[config.mk]
export PLATFORM = ihp-sg13g2
export DESIGN_NAME = prog_loader_flat
export DESIGN_NICKNAME = d
export VERILOG_FILES = /design/src/rtl/eep_pkg.sv /design/src/rtl/prog_loader_if.sv /design/src/rtl/prog_loader.sv /design/src/flat_wrapper.sv
export SDC_FILE = /design/constraint.sdc
export NUM_CORES = 1
export LEC_CHECK = 0
export BUFFER_PORTS_ARGS = -buffer_cell sg13g2_buf_2
export CAP_MARGIN = 30
export CORE_UTILIZATION = 40
export CTS_BUF_LIST = sg13g2_buf_16
export DETAILED_ROUTE_END_ITERATION = 10
export SETUP_SLACK_MARGIN = 0.02
export SLEW_MARGIN = 20
export SYNTH_ARGS = -nofsm -noshare
export SYNTH_HDL_FRONTEND = slang
export SYNTH_SLANG_ARGS = --single-unit
[constraint.sdc]
create_clock -name clk -period 3.9 [get_ports clk]
set_input_delay 0.195 -clock clk [delete_from_list [all_inputs] [get_ports clk]]
set_output_delay 0.195 -clock clk [all_outputs]
set_load 0.05 [all_outputs]
[src/rtl/eep_pkg.sv]
// rtl/eep_pkg.sv - shared loader state type and word-packing constant
// Define PROG_LOADER_CHECKSUM_EN to add the CSUM state.
package eep_pkg;

  localparam int BYTES_PER_WORD = 2;

  typedef enum logic [2:0] {
    IDLE,
    LEN_LO,
    LEN_HI,
    DATA_LO,
    DATA_HI,
`ifdef PROG_LOADER_CHECKSUM_EN
    CSUM,
`endif
    DONE
  } load_state_t;

  function automatic logic [8*BYTES_PER_WORD-1:0] pack_word(input logic [7:0] hi,
                                                            input logic [7:0] lo);
    return {hi, lo};
  endfunction

endpackage

[src/rtl/prog_loader_if.sv]
// rtl/prog_loader_if.sv - byte-stream input and code-memory write port of the loader
// master is the loader side, slave is the stream source / code memory side.
interface prog_loader_if #(
  parameter int ADDR_WIDTH = 16,
  parameter int WORD_WIDTH = 16
);
  logic                  in_valid;
  logic [7:0]            in_data;
  logic                  in_ready;
  logic                  wr_en;
  logic [ADDR_WIDTH-1:0] wr_addr;
  logic [WORD_WIDTH-1:0] wr_data;

  modport master (
    input  in_valid, in_data,
    output in_ready, wr_en, wr_addr, wr_data
  );

  modport slave (
    output in_valid, in_data,
    input  in_ready, wr_en, wr_addr, wr_data
  );
endinterface

[src/rtl/prog_loader.sv]
// rtl/prog_loader.sv - streams a length-prefixed program image into code memory
// PROG_LOADER_CHECKSUM_EN adds a trailing XOR checksum byte and a sticky err output.
module prog_loader
  import eep_pkg::*;
#(
  parameter int ADDR_WIDTH = 16,
  parameter int WORD_WIDTH = 16
) (
  input  logic          clk,
  input  logic          rst,
  input  logic          start,
  output logic          cpu_hold,
  output logic          done,
`ifdef PROG_LOADER_CHECKSUM_EN
  output logic          err,
`endif
  prog_loader_if.master bus
);

`ifdef PROG_LOADER_CHECKSUM_EN
  localparam load_state_t TAIL = CSUM;
`else
  localparam load_state_t TAIL = DONE;
`endif

  load_state_t           state, state_next;
  logic [7:0]            len_lo_q;
  logic [15:0]           len_q;
  logic [15:0]           word_cnt;
  logic [7:0]            lo_q;
  logic [ADDR_WIDTH-1:0] addr_q;
  logic [ADDR_WIDTH-1:0] wr_addr_q;
  logic [WORD_WIDTH-1:0] wr_data_q;
  logic                  wr_en_q;
  logic                  done_q;
  logic                  xfer;
  logic                  last_word;
  logic                  load_begin;
`ifdef PROG_LOADER_CHECKSUM_EN
  logic [7:0]            csum_q;
  logic                  err_q;
`endif

  assign xfer       = bus.in_valid & bus.in_ready;
  // word_cnt counts completed words, so the word being finished is the last one
  assign last_word  = (word_cnt + 16'd1) == len_q;
  assign load_begin = start && (state == IDLE || state == DONE);

  always_ff @(posedge clk or posedge rst) begin
    if (rst) state <= IDLE;
    else     state <= state_next;
  end

  always_comb begin
    state_next   = state;
    bus.in_ready = 1'b0;
    unique case (state)
      IDLE, DONE: if (start) state_next = LEN_LO;
      LEN_LO: begin
        bus.in_ready = 1'b1;
        if (bus.in_valid) state_next = LEN_HI;
      end
      LEN_HI: begin
        bus.in_ready = 1'b1;
        if (bus.in_valid)
          state_next = ({bus.in_data, len_lo_q} == 16'd0) ? TAIL : DATA_LO;
      end
      DATA_LO: begin
        bus.in_ready = 1'b1;
        if (bus.in_valid) state_next = DATA_HI;
      end
      DATA_HI: begin
        bus.in_ready = 1'b1;
        if (bus.in_valid) state_next = last_word ? TAIL : DATA_LO;
      end
`ifdef PROG_LOADER_CHECKSUM_EN
      CSUM: begin
        bus.in_ready = 1'b1;
        if (bus.in_valid) state_next = DONE;
      end
`endif
      default: state_next = IDLE;
    endcase
  end

  always_ff @(posedge clk or posedge rst) begin
    if (rst) begin
      len_lo_q  <= '0;
      len_q     <= '0;
      word_cnt  <= '0;
      lo_q      <= '0;
      addr_q    <= '0;
      wr_addr_q <= '0;
      wr_data_q <= '0;
      wr_en_q   <= 1'b0;
      done_q    <= 1'b0;
`ifdef PROG_LOADER_CHECKSUM_EN
      csum_q    <= '0;
      err_q     <= 1'b0;
`endif
    end else begin
      wr_en_q <= 1'b0;
      done_q  <= (state_next == DONE) && (state != DONE);
      if (load_begin) begin
        word_cnt <= '0;
        addr_q   <= '0;
`ifdef PROG_LOADER_CHECKSUM_EN
        csum_q   <= '0;
        err_q    <= 1'b0;
`endif
      end
      if (xfer) begin
        case (state)
          LEN_LO:  len_lo_q <= bus.in_data;
          LEN_HI:  len_q    <= {bus.in_data, len_lo_q};
          DATA_LO: lo_q     <= bus.in_data;
          DATA_HI: begin
            wr_en_q   <= 1'b1;
            wr_addr_q <= addr_q;
            wr_data_q <= WORD_WIDTH'(pack_word(bus.in_data, lo_q));
            addr_q    <= addr_q + 1'b1;
            word_cnt  <= word_cnt + 16'd1;
          end
`ifdef PROG_LOADER_CHECKSUM_EN
          CSUM:    err_q    <= (bus.in_data != csum_q);
`endif
          default: ;
        endcase
`ifdef PROG_LOADER_CHECKSUM_EN
        if (state != CSUM) csum_q <= csum_q ^ bus.in_data;
`endif
      end
    end
  end

  // The CPU stays stalled through the final write, which lands on the DONE entry cycle
  assign cpu_hold    = (state != DONE) | wr_en_q;
  assign done        = done_q;
  assign bus.wr_en   = wr_en_q;
  assign bus.wr_addr = wr_addr_q;
  assign bus.wr_data = wr_data_q;
`ifdef PROG_LOADER_CHECKSUM_EN
  assign err         = err_q;
`endif

endmodule

[src/flat_wrapper.sv]
// flat-port wrapper written by rule: the top's interface ports become plain ports
module prog_loader_flat import eep_pkg::*;
#(
  parameter int ADDR_WIDTH = 16,
  parameter int WORD_WIDTH = 16
)
  (clk, rst, start, cpu_hold, done, bus_in_valid, bus_in_data, bus_in_ready, bus_wr_en, bus_wr_addr, bus_wr_data);
  prog_loader_if #(.ADDR_WIDTH(ADDR_WIDTH), .WORD_WIDTH(WORD_WIDTH)) bus_i ();
  input  logic clk;
  input  logic rst;
  input  logic start;
  output logic cpu_hold;
  output logic done;
  input wire logic [$bits(bus_i.in_valid)-1:0] bus_in_valid;
  input wire logic [$bits(bus_i.in_data)-1:0] bus_in_data;
  output wire logic [$bits(bus_i.in_ready)-1:0] bus_in_ready;
  output wire logic [$bits(bus_i.wr_en)-1:0] bus_wr_en;
  output wire logic [$bits(bus_i.wr_addr)-1:0] bus_wr_addr;
  output wire logic [$bits(bus_i.wr_data)-1:0] bus_wr_data;
  assign bus_i.in_valid = bus_in_valid;
  assign bus_i.in_data = bus_in_data;
  assign bus_in_ready = bus_i.in_ready;
  assign bus_wr_en = bus_i.wr_en;
  assign bus_wr_addr = bus_i.wr_addr;
  assign bus_wr_data = bus_i.wr_data;
  prog_loader #(.ADDR_WIDTH(ADDR_WIDTH), .WORD_WIDTH(WORD_WIDTH)) u_core (.clk(clk), .rst(rst), .start(start), .cpu_hold(cpu_hold), .done(done), .bus(bus_i));
endmodule
Word level (Yosys, flattened, before mapping)

Cells that the tools add are included.
W data, S select, Z words.

Flip-flop bits (word level): 101
Output and inout bits: 36
Word-level logic and storage cells: 50

$add $sub $neg: 2
Equal/unequal tests: 8
Muxes and demuxes: 17
Bitwise operators: 2
Reduce and logical (&&, ||, !) cells: 11

Operators with widths:

| operator                | count |
|---|---|
| $mux W16                | 6 |
| $add A16 B1 Y16 const B | 2 |
| $mux W3                 | 7 |
| $eq A16 B16 Y1          | 1 |
| $logic_not A16 Y1       | 1 |
| $pmux W3 S5             | 1 |
| $eq A3 B3 Y1 const B    | 3 |
| $reduce_and A2 Y1       | 4 |
| $eq A3 B2 Y1 const B    | 2 |
| $reduce_or A4 Y1        | 1 |
| $eq A3 B1 Y1 const B    | 1 |
| $logic_not A3 Y1        | 1 |
| $mux W1                 | 3 |
| $ne A3 B3 Y1 const B    | 1 |
| $logic_and A1 B1 Y1     | 2 |
| $reduce_or A2 Y1        | 1 |
| $and A1 B1 Y1           | 1 |
| $logic_or A1 B1 Y1      | 1 |
| $or A1 B1 Y1            | 1 |

Longest topological paths before layout

Gate-level depths: netlist (run 1).

Word-level depth: 7
Gate-level depth with buffers: 9
Mapped depth without buffers: 7

Least setup slack after synthesis (run 1)

No wires, ideal clock.

Path kind: register -> register
From: reg u_core.word_cnt[0]
To: reg u_core.done_q (netlist: u_core.done)
Arrival time: 1.360 ns
Required time: 3.783 ns
Setup slack: 2.422 ns
Cell stages (with the launch flop): 10
Buffers on the path: 2
Clock period less this slack: 1.478 ns
Cells stage by stage: dfrbpq_1 -> buf_16 -> nand4_1 -> buf_4 -> nor4_2 -> xnor2_1 -> o21ai_1 -> a22oi_1 -> nor4_2 -> a21o_1

Word-level cells in the longest chain between the ends: 7

Ends and longest elaborated chain:

| what                   | line               | text |
|---|---|---|
| from (decl)            | prog_loader.sv:29  | `logic [15:0] word_cnt;` |
| from (signal assigned) | prog_loader.sv:122 | `word_cnt <= word_cnt + 16'd1;` |
| $add A16 B1 Y16        | prog_loader.sv:46  | `assign last_word = (word_cnt + 16'd1) == len_q;` |
| $eq A16 B16 Y1         | prog_loader.sv:46  |  |
| $mux W3 (2 in a row)   | prog_loader.sv:74  | `if (bus.in_valid) state_next = last_word ? TAIL : DATA_LO;` |
| $pmux W3 S5            | prog_loader.sv:57  | `unique case (state)` |
| $eq A3 B3 Y1           | prog_loader.sv:103 | `done_q <= (state_next == DONE) && (state != DONE);` |
| $logic_and A1 B1 Y1    | prog_loader.sv:103 |  |
| to (signal assigned)   | prog_loader.sv:103 |  |
| to (decl)              | prog_loader.sv:35  | `logic done_q;` |

Every way passes these cells.
A chain may end at the register's enable or synchronous reset.

Worst setup path in the final report (run 1)

From: reg u_core.word_cnt[6]
To: reg u_core.done_q (netlist: u_core.done)

The elaborated chain is that of the path after synthesis.

==> Implementation_results.wiki, run 1 <==
{| class="wikitable"
! Metric !! Value
|-
| Worst-case clock buffer depth || 2
|-
| Placed Cells || about 500
|-
| Pin count of the biggest net entering global routing || 17
|-
| Ratio of routed vias to standard cells || 6.46
|-
| CTS tree || done
|-
| R2R Path Start || u_core.word_cnt[6]$_DFF_PP0_
|-
| Hold Crit Start || bus_in_data[3]
|-
| Final Wtd Congestion || just under 0.5
|-
| Clock tree sinks || 101
|-
| Failing checks || fanout limit
|-
| Worst-Margin Slew || 0.974 ns
|-
| Area overhead of the layout relative to synthesis || 13.3%
|-
| Worst stage delay on the critical path || 0.40 ns
|-
| Worst Setup Slack, final || 2.04 ns
|-
| Area of the core || 0.0219 mm2
|-
| Standard-cell rows || 39
|-
| Routed length on Metal3 || 6160 um
|-
| Antenna violation net count after detailed routing || 0
|-
| Unrepaired setup endpoints after global routing || no
|-
| Netlist cell types || 35
|-
| Final setup TNS || 0 ns
|-
| Aggregate global-route resource usage || 0.0608
|-
| Largest clock skew in the final design || 0.00644 ns
|-
| Slowest CP cell || sg13g2_nor4_2
|-
| Required time of the critical path || 3.99 ns
|-
| Area of the die || 0.0339 mm2
|-
| Detail Route Metal4 WL || ~520 um
|-
| Critical path launch point type || flip-flop
|-
| Class of the worst hold path || in2reg
|-
| Arrival @ worst endpoint || 1.95 ns
|-
| Die W || 184 um
|-
| Clock root cell || sg13g2_buf_16
|-
| Syn_nets || 458
|-
| Die height || 184 um
|-
| Critical path type || reg2reg
|-
| Number of endpoints with negative hold slack in the final report || 0
|-
| Switching pwr || 0.000828 W
|-
| Routed WL per cell || 27.6 um
|-
| Filler instances || approximately 1200
|-
| DRC violation total after the first TritonRoute iteration || 155
|-
| Internal power || 0.00273 W
|-
| Initial antenna violation count || 0
|-
| Number of global-route vias before repair || around 3600
|-
| DR vias || 3400
|-
| Final core utilization || 0.460
|-
| Sequential share of the synthesized area || 0.556
|-
| Leakage Power || 808 nW
|-
| Minimum clock period after layout || 1.86 ns
|-
| Cts bufs inserted || 17
|-
| Number of setup buffers added after CTS || 0
|-
| Hold_buf cts || 0
|-
| Detailed placement HPWL || 11000 um
|-
| Tap Cells || 0
|-
| Minimum setup slack after placement || 2.01 ns
|-
| Routed Metal2 length || 7850 um
|-
| Switching part of the total power || 0.233
|-
| Initial DRT Pass Iterations || 4
|-
| Maximum level of the CTS H-tree || 4
|-
| Post-synth design cell area || 0.00890 mm2
|-
| First-pass GRT wire length || 23700 um
|-
| Critical Path Most Common Cell || sg13g2_nor4_2
|-
| Leading register cell type out of synthesis || sg13g2_dfrbpq_1
|-
| Final wirelength || 14500 um
|-
| Fin cells || between 500 and 600
|-
| Critical Path Source || u_core.word_cnt[6]$_DFF_PP0_
|-
| Portion of total power attributed to combinational logic || 0.198
|-
| Relative contribution of the clock network to total power || 0.266
|-
| Max-fanout violation count || 1
|-
| Fraction of final layout cells sized beyond drive strength 1 || 0.139
|-
| Total power consumption of the routed design || 0.00356 W
|-
| Reg power frac || 0.536
|-
| NumNets Final || ~530
|-
| Final setup violation count || 0
|-
| Count of port buffers added during placement || 47
|-
| Max rail drop VDD || between 4000 and 5000 uV
|-
| Reg clk slew, reported paths || 0.03 ns
|-
| Synthesized area per cell || 20.0 um2
|-
| Period utilization || 0.477
|-
| Antenna Cells || 0
|-
| CP Buf/Inv Count || 0
|-
| Type of element capturing the critical path || flip-flop
|-
| Max-capacitance violation count || 0
|-
| Relative slew slack || 0.611
|-
| DRC violations left || 0
|-
| Post-cts resize count || 0
|-
| Final Max Tran Viols || 0
|-
| CP max FO || 7
|-
| Global-route congestion overflow total || 0
|-
| Max frequency || 537 MHz
|-
| Number of synthesized register bits || approximately 100
|-
| Run status || finished, violations left
|-
| YS warnings || 1
|-
| Power density cells || 353 mW/mm2
|-
| Ordered list of cells on the worst path || nand4_1, nor4_2, xnor2_1, o21ai_1, a22oi_1, nor4_2, a21o_1
|-
| Initial standard-cell utilization of the core || 0.406
|-
| Dominant delay contributor by cell family on the critical path || simple AND/OR/NAND/NOR gates
|-
| Latest clock arrival within the worst-skew pair || 0.21 ns
|-
| IO Pins || 48
|-
| Synthesized instance count || between 400 and 500
|}
## per-layer routing
metal	vias to the layer above	track usage	part of all wire
Metal5	-	0	0
Metal1	1790	-	-
Metal2	1541	0.158	0.54
Metal3	69	0.0910	0.42
Metal4	0	0.00106	0.036
## cell usage after synthesis, types with 5 or more instances
master           instances  area share
sg13g2_inv_1            15      0.0092
sg13g2_nor4_1            7      0.0086
sg13g2_nor2_1           37       0.030
sg13g2_mux2_1           66        0.13
sg13g2_nand3_1          15       0.015
sg13g2_nand4_1          13       0.016
sg13g2_o21ai_1          36       0.037
sg13g2_xnor2_1          13       0.021
sg13g2_a21o_1            5      0.0071
sg13g2_nand3b_1         11       0.016
sg13g2_nand2_1          28       0.023
sg13g2_nor3_1            8      0.0082
sg13g2_a21oi_1          15       0.015
sg13g2_dfrbpq_1        101        0.56
sg13g2_buf_1            21       0.017
sg13g2_xor2_1           11       0.018
## flip-flops by register name (all words and copies together) (netlist names)
name	flops
u_core.addr_q	16
u_core.bus.wr_data	16
u_core.len_q	16
u_core.lo_q	8
u_core.bus.wr_en	1
u_core.len_lo_q	8
u_core.done	1
u_core.state	3
u_core.word_cnt	16
u_core.bus.wr_addr	16
## worst reg2reg max path, delay by kind of cell, from the launching register on
family           cells  stage delay [ns]
AO/OA/AOI/OAI        3             0.36
flip-flops           1             0.25
AND/OR/NAND/NOR      3             0.99
XOR/XNOR             1             0.14
## stage by stage
stage                     hold WS, ns  area, um2
after floorplan                 0.282       8900
final                           0.200      10100
after global placement          0.274       9250
after CTS                       0.194      10100
after global routing            0.197      10100
after detailed placement        0.277       9250
## area by class of cell
| class | instances | area, um2 | share of cell area |
|---|---|---|---|
| inverter | 15 | 81.6 | 0.00810 |
| multi-input combinational | 299 | 3540 | 0.351 |
| sequential | 101 | 4950 | 0.491 |
| timing repair buffer | 83 | 688 | 0.0682 |
| clock inverter | 11 | 59.9 | 0.00594 |
| clock buffer | 17 | 771 | 0.0765 |
## path summary, 6_finish.rpt
check | end | slack, ns | cells past startpoint
max | u_core.done$_DFF_PP0_ | 2.04 | 7
min | u_core.len_q[11]$_DFFE_PP0P_ | 0.20 | 3
max reg2reg | u_core.done$_DFF_PP0_ | 2.04 | 7
min reg2reg | u_core.bus.wr_addr[4]$_DFFE_PP0P_ | 0.28 | 2
max in group asynchronous | u_core.word_cnt[14]$_DFF_PP0_ | 2.78 | 5
min in group asynchronous | u_core.bus.wr_data[0]$_DFFE_PP0P_ | 0.33 | 2
## power by group through the flow
stage | registers [W] | clock network, W | logic, W
detailed placement | 0.00192 | 0 | 0.000712
CTS | 0.00191 | 0.000961 | 0.000711
floorplan | 0.00200 | 0 | 0.000453
global placement | 0.00192 | 0 | 0.000698
finish | 0.00191 | 0.000947 | 0.000705
global route | 0.00194 | 0.00100 | 0.000765
## kinds of logic (layout without fill, tap and decap cells)
group,count (synthesis),count (layout),share of synthesized area
simple gates,146,146,0.155
xor+xnor,24,24,0.0391
compound gates,63,63,0.0689
flops,101,101,0.556
mux,66,66,0.135
buf+inv,46,126,0.0467
## placed cells by master (no fill, tap or decap)
| cell type | count |
|---|---|
| sg13g2_nor2b_1 | 1 |
| sg13g2_nand3_1 | 15 |
| sg13g2_o21ai_1 | 36 |
| sg13g2_mux2_1 | 66 |
| sg13g2_a21o_2 | 1 |
| sg13g2_xnor2_1 | 13 |
| sg13g2_or2_1 | 4 |
| sg13g2_nand2_2 | 1 |
| sg13g2_a221oi_1 | 2 |
| sg13g2_nor2_1 | 37 |
| sg13g2_nor4_2 | 4 |
| sg13g2_nor2b_2 | 2 |
| sg13g2_and3_1 | 2 |
| sg13g2_xor2_1 | 11 |
| sg13g2_a21o_1 | 5 |
| sg13g2_a21oi_1 | 15 |
| sg13g2_or3_1 | 1 |
| sg13g2_a22oi_1 | 4 |
| sg13g2_inv_1 | 26 |
| sg13g2_nor3_2 | 1 |
| sg13g2_nor4_1 | 7 |
| sg13g2_nand4_1 | 13 |
| sg13g2_and4_1 | 2 |
| sg13g2_nand2_1 | 28 |
| sg13g2_or4_1 | 1 |
| sg13g2_nor3_1 | 8 |
| sg13g2_dfrbpq_1 | 101 |
| sg13g2_nand2b_1 | 4 |
| sg13g2_buf_1 | 36 |
| sg13g2_buf_16 | 17 |
| sg13g2_buf_2 | 47 |
| sg13g2_and2_1 | 4 |
| sg13g2_nand3b_1 | 11 |
Power figures use the tool's default switching activity.
==> inputs of run 2 (changes only) <==
- clock period: 3.9 -> 1.86 ns (I/O delays scaled with it)
==> run 2 against run 1 <==
The run still ends with fanout limit unresolved. Clock skew increased by 0.0040 ns. Setup slack lost 1.8 ns. Final area up 1.2%. Non-clock buffer count rose by 11. Die area did not move. Count of clock-buffer cells in the layout did not move. Cell count increased by 2.1%. Sequential power rose by 110%. Critical path depth unchanged. Sequential share of layout area down 0.56 points. Clock power grew 110%.
==> Implementation_results.wiki, run 2 (synthesis results as in run 1) <==
{| class="wikitable"
! Metric !! Value
|-
| Die height || 184 um (unchanged)
|-
| Top library cells by usage in the layout, fill and taps aside || sg13g2_dfrbpq_1 (101), sg13g2_mux2_1 (66), sg13g2_buf_2 (48)
|-
| Failing checks || fanout limit
|-
| Largest clock skew in the final design || 0.0104 ns (+0.00399 ns)
|-
| Reg clk slew, reported paths || 0.03 ns (about the same)
|-
| Fraction of final layout cells sized beyond drive strength 1 || 0.143 (+0.00461)
|-
| Number of global-route vias before repair || 3581 (-0.17%)
|-
| Final Wtd Congestion || 0.482 (+0.25%)
|-
| Max-capacitance violation count || 0 (unchanged)
|-
| Class of the worst hold path || in2reg
|-
| Max frequency || 616 MHz (+15%)
|-
| Finished Cell Area || 0.0102 mm2 (+1.2%)
|-
| Routed WL per cell || 27.1 um (-1.9%)
|-
| First-pass GRT wire length || 23300 um (-1.9%)
|-
| Placed Cells || 508 (+2.0%)
|-
| Type of element capturing the critical path || flip-flop
|-
| Most frequent standard cell in the layout excluding fill and tap cells || sg13g2_dfrbpq_1
|-
| IO Pins || 48 (unchanged)
|-
| Hold_buf cts || 0 (unchanged)
|-
| Area overhead of the layout relative to synthesis || 14.6%
|-
| Count of port buffers added during placement || 47 (unchanged)
|-
| Minimum setup slack after placement || 0.183 ns (-1.83 ns)
|-
| Number of endpoints with negative hold slack in the final report || 0 (unchanged)
|-
| NumNets Final || 540 (+2.1%)
|-
| Required time of the critical path || 1.96 ns (-2.03 ns)
|-
| Max rail drop VDD || 7740 uV (+70%)
|-
| Standard-cell rows || 39 (unchanged)
|-
| Detailed placement HPWL || 10900 um (-0.36%)
|-
| Minimum clock period after layout || 1.62 ns (-0.238 ns)
|-
| Cell Area, Placed || 0.00936 mm2 (+1.2%)
|-
| Depth of the worst hold-timing path || 3 (unchanged)
|-
| Arrival @ worst endpoint || 1.73 ns (-0.22 ns)
|-
| Final setup violation count || 0 (unchanged)
|-
| Critical path type || reg2reg
|-
| Leakage Power || 798 nW (-1.2%)
|-
| Global-route congestion overflow total || 0 (unchanged)
|-
| Clock root cell || sg13g2_buf_16
|-
| Tap Cells || 0 (unchanged)
|-
| Unrepaired setup endpoints after global routing || no
|-
| Relative slew slack || 0.801 (+0.190)
|-
| Run status || finished, violations left
|-
| R2r worst-path depth || 7 (unchanged)
|-
| Period utilization || 0.872 (+0.395)
|-
| Post-cts resize count || 0 (unchanged)
|-
| Worst-case clock buffer depth || 2 (unchanged)
|-
| Max-fanout violation count || 1 (unchanged)
|-
| CP max FO || 7 (unchanged)
|-
| Worst Setup Slack, final || 0.237 ns (-1.80 ns)
|-
| Aggregate global-route resource usage || 0.0591 (-0.00171)
|-
| Initial DRT Pass Iterations || 4 (unchanged)
|-
| Latest clock arrival within the worst-skew pair || 0.22 ns (about the same)
|-
| Antenna Cells || 0 (unchanged)
|-
| Pin count of the biggest net entering global routing || 17 (unchanged)
|-
| Initial standard-cell utilization of the core || 0.406 (unchanged)
|-
| Antenna violation net count after detailed routing || 0 (unchanged)
|-
| Final setup TNS || 0 ns (unchanged)
|-
| Power density cells || 735 mW/mm2 (+110%)
|-
| CTS tree || done
|-
| Ratio of routed vias to standard cells || 6.43 (-0.58%)
|-
| Total power consumption of the routed design || 0.00750 W (+110%)
|-
| Maximum level of the CTS H-tree || 4 (unchanged)
|-
| Final Max Tran Viols || 0 (unchanged)
|-
| Clock tree sinks || 101 (unchanged)
|-
| DR vias || 3451 (+1.5%)
|-
| Filler instances || 1257 (+0.88%)
|-
| DRC violation total after the first TritonRoute iteration || 192 (+24%)
|-
| Worst-Margin Slew || 0.498 ns (-0.476 ns)
|-
| Area of the die || 0.0339 mm2 (unchanged)
|-
| DRC violations left || 0 (unchanged)
|-
| Area of the core || 0.0219 mm2 (unchanged)
|-
| Cts bufs inserted || 17 (unchanged)
|-
| Die W || 184 um (unchanged)
|-
| Critical path launch point type || flip-flop
|-
| Initial antenna violation count || 0 (unchanged)
|-
| Fin cells || 537 (+2.1%)
|-
| Final wirelength || 14600 um (+0.15%)
|}
-- run 2: through the flow --
stage	hold WS [ns]	util
5_1_grt	0.101	0.465
3_3_place_gp	0.273	0.427
3_5_place_dp	0.276	0.427
2_1_floorplan	0.189	-
4_1_cts	0.0786	0.465
6_report	0.0926	0.465
-- run 2: per-layer routing --
layer | share of wire | wire (um) | vias up | track usage
Metal1 | - | - | 1814 | -
Metal2 | 0.55 | 7990 | 1601 | 0.149
Metal3 | 0.44 | 6340 | 36 | 0.0918
Metal4 | 0.015 | 218 | 0 | 0.00199
Metal5 | 0 | 0 | - | 0
-- run 2: worst max-delay path, stage by stage (launching register included) --
cell and delay, ns:
sg13g2_dfrbpq_1 0.25, sg13g2_nand4_1 0.27, sg13g2_nor4_2 0.29, sg13g2_xor2_1 0.16
sg13g2_a21o_2 0.12, sg13g2_a22oi_1 0.08, sg13g2_nor4_2 0.19, sg13g2_a21o_1 0.15
-- run 2: worst paths after layout --
check	startpoint	endpoint	slack, ns
max reg2reg	u_core.word_cnt[6]$_DFF_PP0_	u_core.done$_DFF_PP0_	0.24
min	bus_in_data[3]	u_core.len_q[11]$_DFFE_PP0P_	0.09
min reg2reg	u_core.bus.wr_addr[4]$_DFFE_PP0P_	u_core.bus.wr_addr[4]$_DFFE_PP0P_	0.28
max	u_core.word_cnt[6]$_DFF_PP0_	u_core.done$_DFF_PP0_	0.24
min in group asynchronous	rst	u_core.bus.wr_data[12]$_DFFE_PP0P_	0.16
max in group asynchronous	rst	u_core.len_q[3]$_DFFE_PP0P_	1.06
-- run 2: area by class of cell --
type	instances	area, um2	area share
Clock inverter	11	59.9	0.00587
Clock buffer	17	771	0.0756
Multi-Input combinational cell	299	3540	0.347
Sequential cell	101	4950	0.485
Inverter	15	83.5	0.00818
Timing Repair Buffer	94	802	0.0786
-- run 2: timing repair --
item                       in CTS  in global routing
setup endpoints to repair       0                  2
hold endpoints to repair        0                  0
setup buffers                   0                  1
-- run 2: report_power, final --
group	total (W)	switching, W	internal, W
clock	0.00198	0.000648	0.00134
combinational	0.00151	0.000824	0.000686
sequential	0.00400	0.000272	0.00373
total	0.00750	0.00174	0.00575
==> inputs of run 3 (changes only) <==
--- a/constraint.sdc
+++ b/constraint.sdc
@@ -3,2 +3,2 @@
 set_output_delay 0.093 -clock clk [all_outputs]
-set_load 0.05 [all_outputs]
+set_load 0.1 [all_outputs]
==> run 3 against run 2 <==
The run still ends with fanout limit unresolved. First-iteration DRC count shrank 18%. Die area unchanged. Sequential power is essentially flat. Maximum frequency up 0.76%. Total power up 4.4%. Final area is essentially flat. Cell count decreased by 0.19%. Combinational power grew 23%. Sequential cell count did not move.
==> Implementation_results.wiki, run 3 (synthesis results as in run 1) <==
{| class="wikitable"
! Metric !! Value
|-
| Run status || finished, violations left
|-
| Failing checks || fanout limit
|-
| Minimum setup slack after placement || 0.209 ns (+0.0261 ns)
|-
| Critical path type || reg2reg
|-
| Number of global-route vias before repair || 3516 (-1.8%)
|-
| Class of the worst hold path || in2reg
|-
| Relative slew slack || 0.836 (+0.0346)
|-
| CTS tree || done
|-
| Antenna violation net count after detailed routing || 0 (unchanged)
|-
| Final Max Tran Viols || 0 (unchanged)
|-
| Antenna Cells || 0 (unchanged)
|-
| Fin cells || 536 (-0.19%)
|-
| Area overhead of the layout relative to synthesis || 14.6% (about the same)
|-
| Area of the core || 0.0219 mm2 (unchanged)
|-
| Maximum level of the CTS H-tree || 4 (unchanged)
|-
| Final Wtd Congestion || 0.485 (+0.64%)
|-
| Leakage Power || 797 nW (-0.15%)
|-
| Clock root cell || sg13g2_buf_16
|-
| Cts bufs inserted || 17 (unchanged)
|-
| Period utilization || 0.866 (-0.00657)
|-
| Count of port buffers added during placement || 47 (unchanged)
|-
| Latest clock arrival within the worst-skew pair || 0.23 ns (about the same)
|-
| Max frequency || 621 MHz (+0.76%)
|-
| Top library cells by usage in the layout, fill and taps aside || sg13g2_dfrbpq_1 (101), sg13g2_mux2_1 (66), sg13g2_buf_2 (47)
|-
| Power density cells || 768 mW/mm2 (+4.5%)
|-
| Tap Cells || 0 (unchanged)
|-
| Final setup violation count || 0 (unchanged)
|-
| Initial antenna violation count || 0 (unchanged)
|-
| Routed WL per cell || 27.3 um (+0.87%)
|-
| Detailed placement HPWL || 11100 um (+1.5%)
|-
| Aggregate global-route resource usage || 0.0605 (+0.00145)
|-
| Die height || 184 um (unchanged)
|-
| Final wirelength || 14700 um (+0.68%)
|-
| Max-capacitance violation count || 0 (unchanged)
|-
| Number of endpoints with negative hold slack in the final report || 0 (unchanged)
|-
| Critical path launch point type || flip-flop
|-
| Max rail drop VDD || 10100 uV (+30%)
|-
| Worst Setup Slack, final || 0.249 ns (+0.0122 ns)
|-
| Unrepaired setup endpoints after global routing || no
|-
| Depth of the worst hold-timing path || 3 (unchanged)
|-
| Required time of the critical path || 1.97 ns (about the same)
|-
| Ratio of routed vias to standard cells || 6.37 (-0.95%)
|-
| Reg clk slew, reported paths || 0.03 ns (about the same)
|-
| Most frequent standard cell in the layout excluding fill and tap cells || sg13g2_dfrbpq_1
|-
| NumNets Final || 539 (-0.19%)
|-
| Area of the die || 0.0339 mm2 (unchanged)
|-
| First-pass GRT wire length || 23600 um (+1.2%)
|-
| Hold_buf cts || 0 (unchanged)
|-
| Worst-case clock buffer depth || 2 (unchanged)
|-
| Global-route congestion overflow total || 0 (unchanged)
|-
| R2r worst-path depth || 7 (unchanged)
|-
| Filler instances || 1255 (-0.16%)
|-
| Post-cts resize count || 0 (unchanged)
|-
| Final setup TNS || 0 ns (unchanged)
|-
| Standard-cell rows || 39 (unchanged)
|-
| Type of element capturing the critical path || flip-flop
|-
| DRC violation total after the first TritonRoute iteration || 157 (-18%)
|-
| Initial DRT Pass Iterations || 4 (unchanged)
|-
| Placed Cells || 507 (-0.20%)
|-
| Die W || 184 um (unchanged)
|-
| Worst-Margin Slew || 0.411 ns (-0.0867 ns)
|-
| Clock tree sinks || 101 (unchanged)
|-
| IO Pins || 48 (unchanged)
|-
| Number of setup buffers added after CTS || 0 (unchanged)
|-
| Critical Path Most Common Cell || sg13g2_nor4_2
|-
| Pin count of the biggest net entering global routing || 17 (unchanged)
|-
| Minimum clock period after layout || 1.61 ns (-0.0122 ns)
|-
| Largest clock skew in the final design || 0.0265 ns (+0.0160 ns)
|-
| DRC violations left || 0 (unchanged)
|-
| Initial standard-cell utilization of the core || 0.406 (unchanged)
|-
| Max-fanout violation count || 1 (unchanged)
|-
| Fraction of final layout cells sized beyond drive strength 1 || 0.144 (+0.000268)
|-
| Worst stage delay on the critical path || 0.29 ns (about the same)
|-
| Slowest CP cell || sg13g2_nor4_2
|-
| Arrival @ worst endpoint || 1.72 ns (about the same)
|-
| Ordered list of cells on the worst path || nand4_1, nor4_2, xor2_1, a21o_2, a22oi_1, nor4_2, a21o_1
|-
| CP max FO || 7 (unchanged)
|-
| DR vias || 3412 (-1.1%)
|}
[run 3: final cells by class]
cell class	instances	area [um2]	share of cell area
clock buffers	17	771	0.0756
clock inverters	11	59.9	0.00587
flip-flops and latches	101	4950	0.485
repair buffers	93	800	0.0785
multi-input cells	299	3540	0.347
inverters	15	83.5	0.00818
[run 3: worst max-delay path, delay by kind of cell, from the launching register on]
kind	cells	cell delay (ns)
AOI/OAI and AO/OA	3	0.34
xor gates and xnor gates	1	0.16
and+or+nand+nor	3	0.74
DFF	1	0.25
[run 3: worst paths after layout]
check / from / to / slack [ns]
worst max register to register: u_core.word_cnt[6]$_DFF_PP0_ / u_core.done$_DFF_PP0_ / 0.25
min in group asynchronous: rst / u_core.bus.wr_data[4]$_DFFE_PP0P_ / 0.13
worst min-delay path: bus_in_data[3] / u_core.len_q[11]$_DFFE_PP0P_ / 0.08
worst min register to register: u_core.bus.wr_addr[0]$_DFFE_PP0P_ / u_core.bus.wr_addr[0]$_DFFE_PP0P_ / 0.30
worst max-delay path: u_core.word_cnt[6]$_DFF_PP0_ / u_core.done$_DFF_PP0_ / 0.25
max in group asynchronous: rst / u_core.state[2]$_DFF_PP0_ / 1.18
[run 3: where the power goes]
| group | switching (W) | internal, W | total, W |
|---|---|---|---|
| sequential | 0.000270 | 0.00373 | 0.00400 |
| clock | 0.000648 | 0.00134 | 0.00198 |
| combinational | 0.00116 | 0.000688 | 0.00185 |
| total | 0.00208 | 0.00575 | 0.00783 |
[run 3: metrics by stage]
stage	instance area [um2]	hold WS, ns	power, W	util
2_1_floorplan	8900	0.189	0.00548	-
3_3_place_gp	9350	0.273	0.00585	0.426
3_5_place_dp	9350	0.282	0.00589	0.426
4_1_cts	10200	0.0727	0.00789	0.464
5_1_grt	10200	0.00597	0.00815	0.465
6_report	10200	0.0790	0.00783	0.465
[run 3: routing by layer]
metal / up-vias / routed length, um / global-route usage / part of all wire
Metal5: - / 0 / 0 / 0
Metal4: 0 / 251 / 0 / 0.017
Metal3: 55 / 6390 / 0.0927 / 0.44
Metal2: 1543 / 8010 / 0.156 / 0.55
Metal1: 1814 / - / - / -
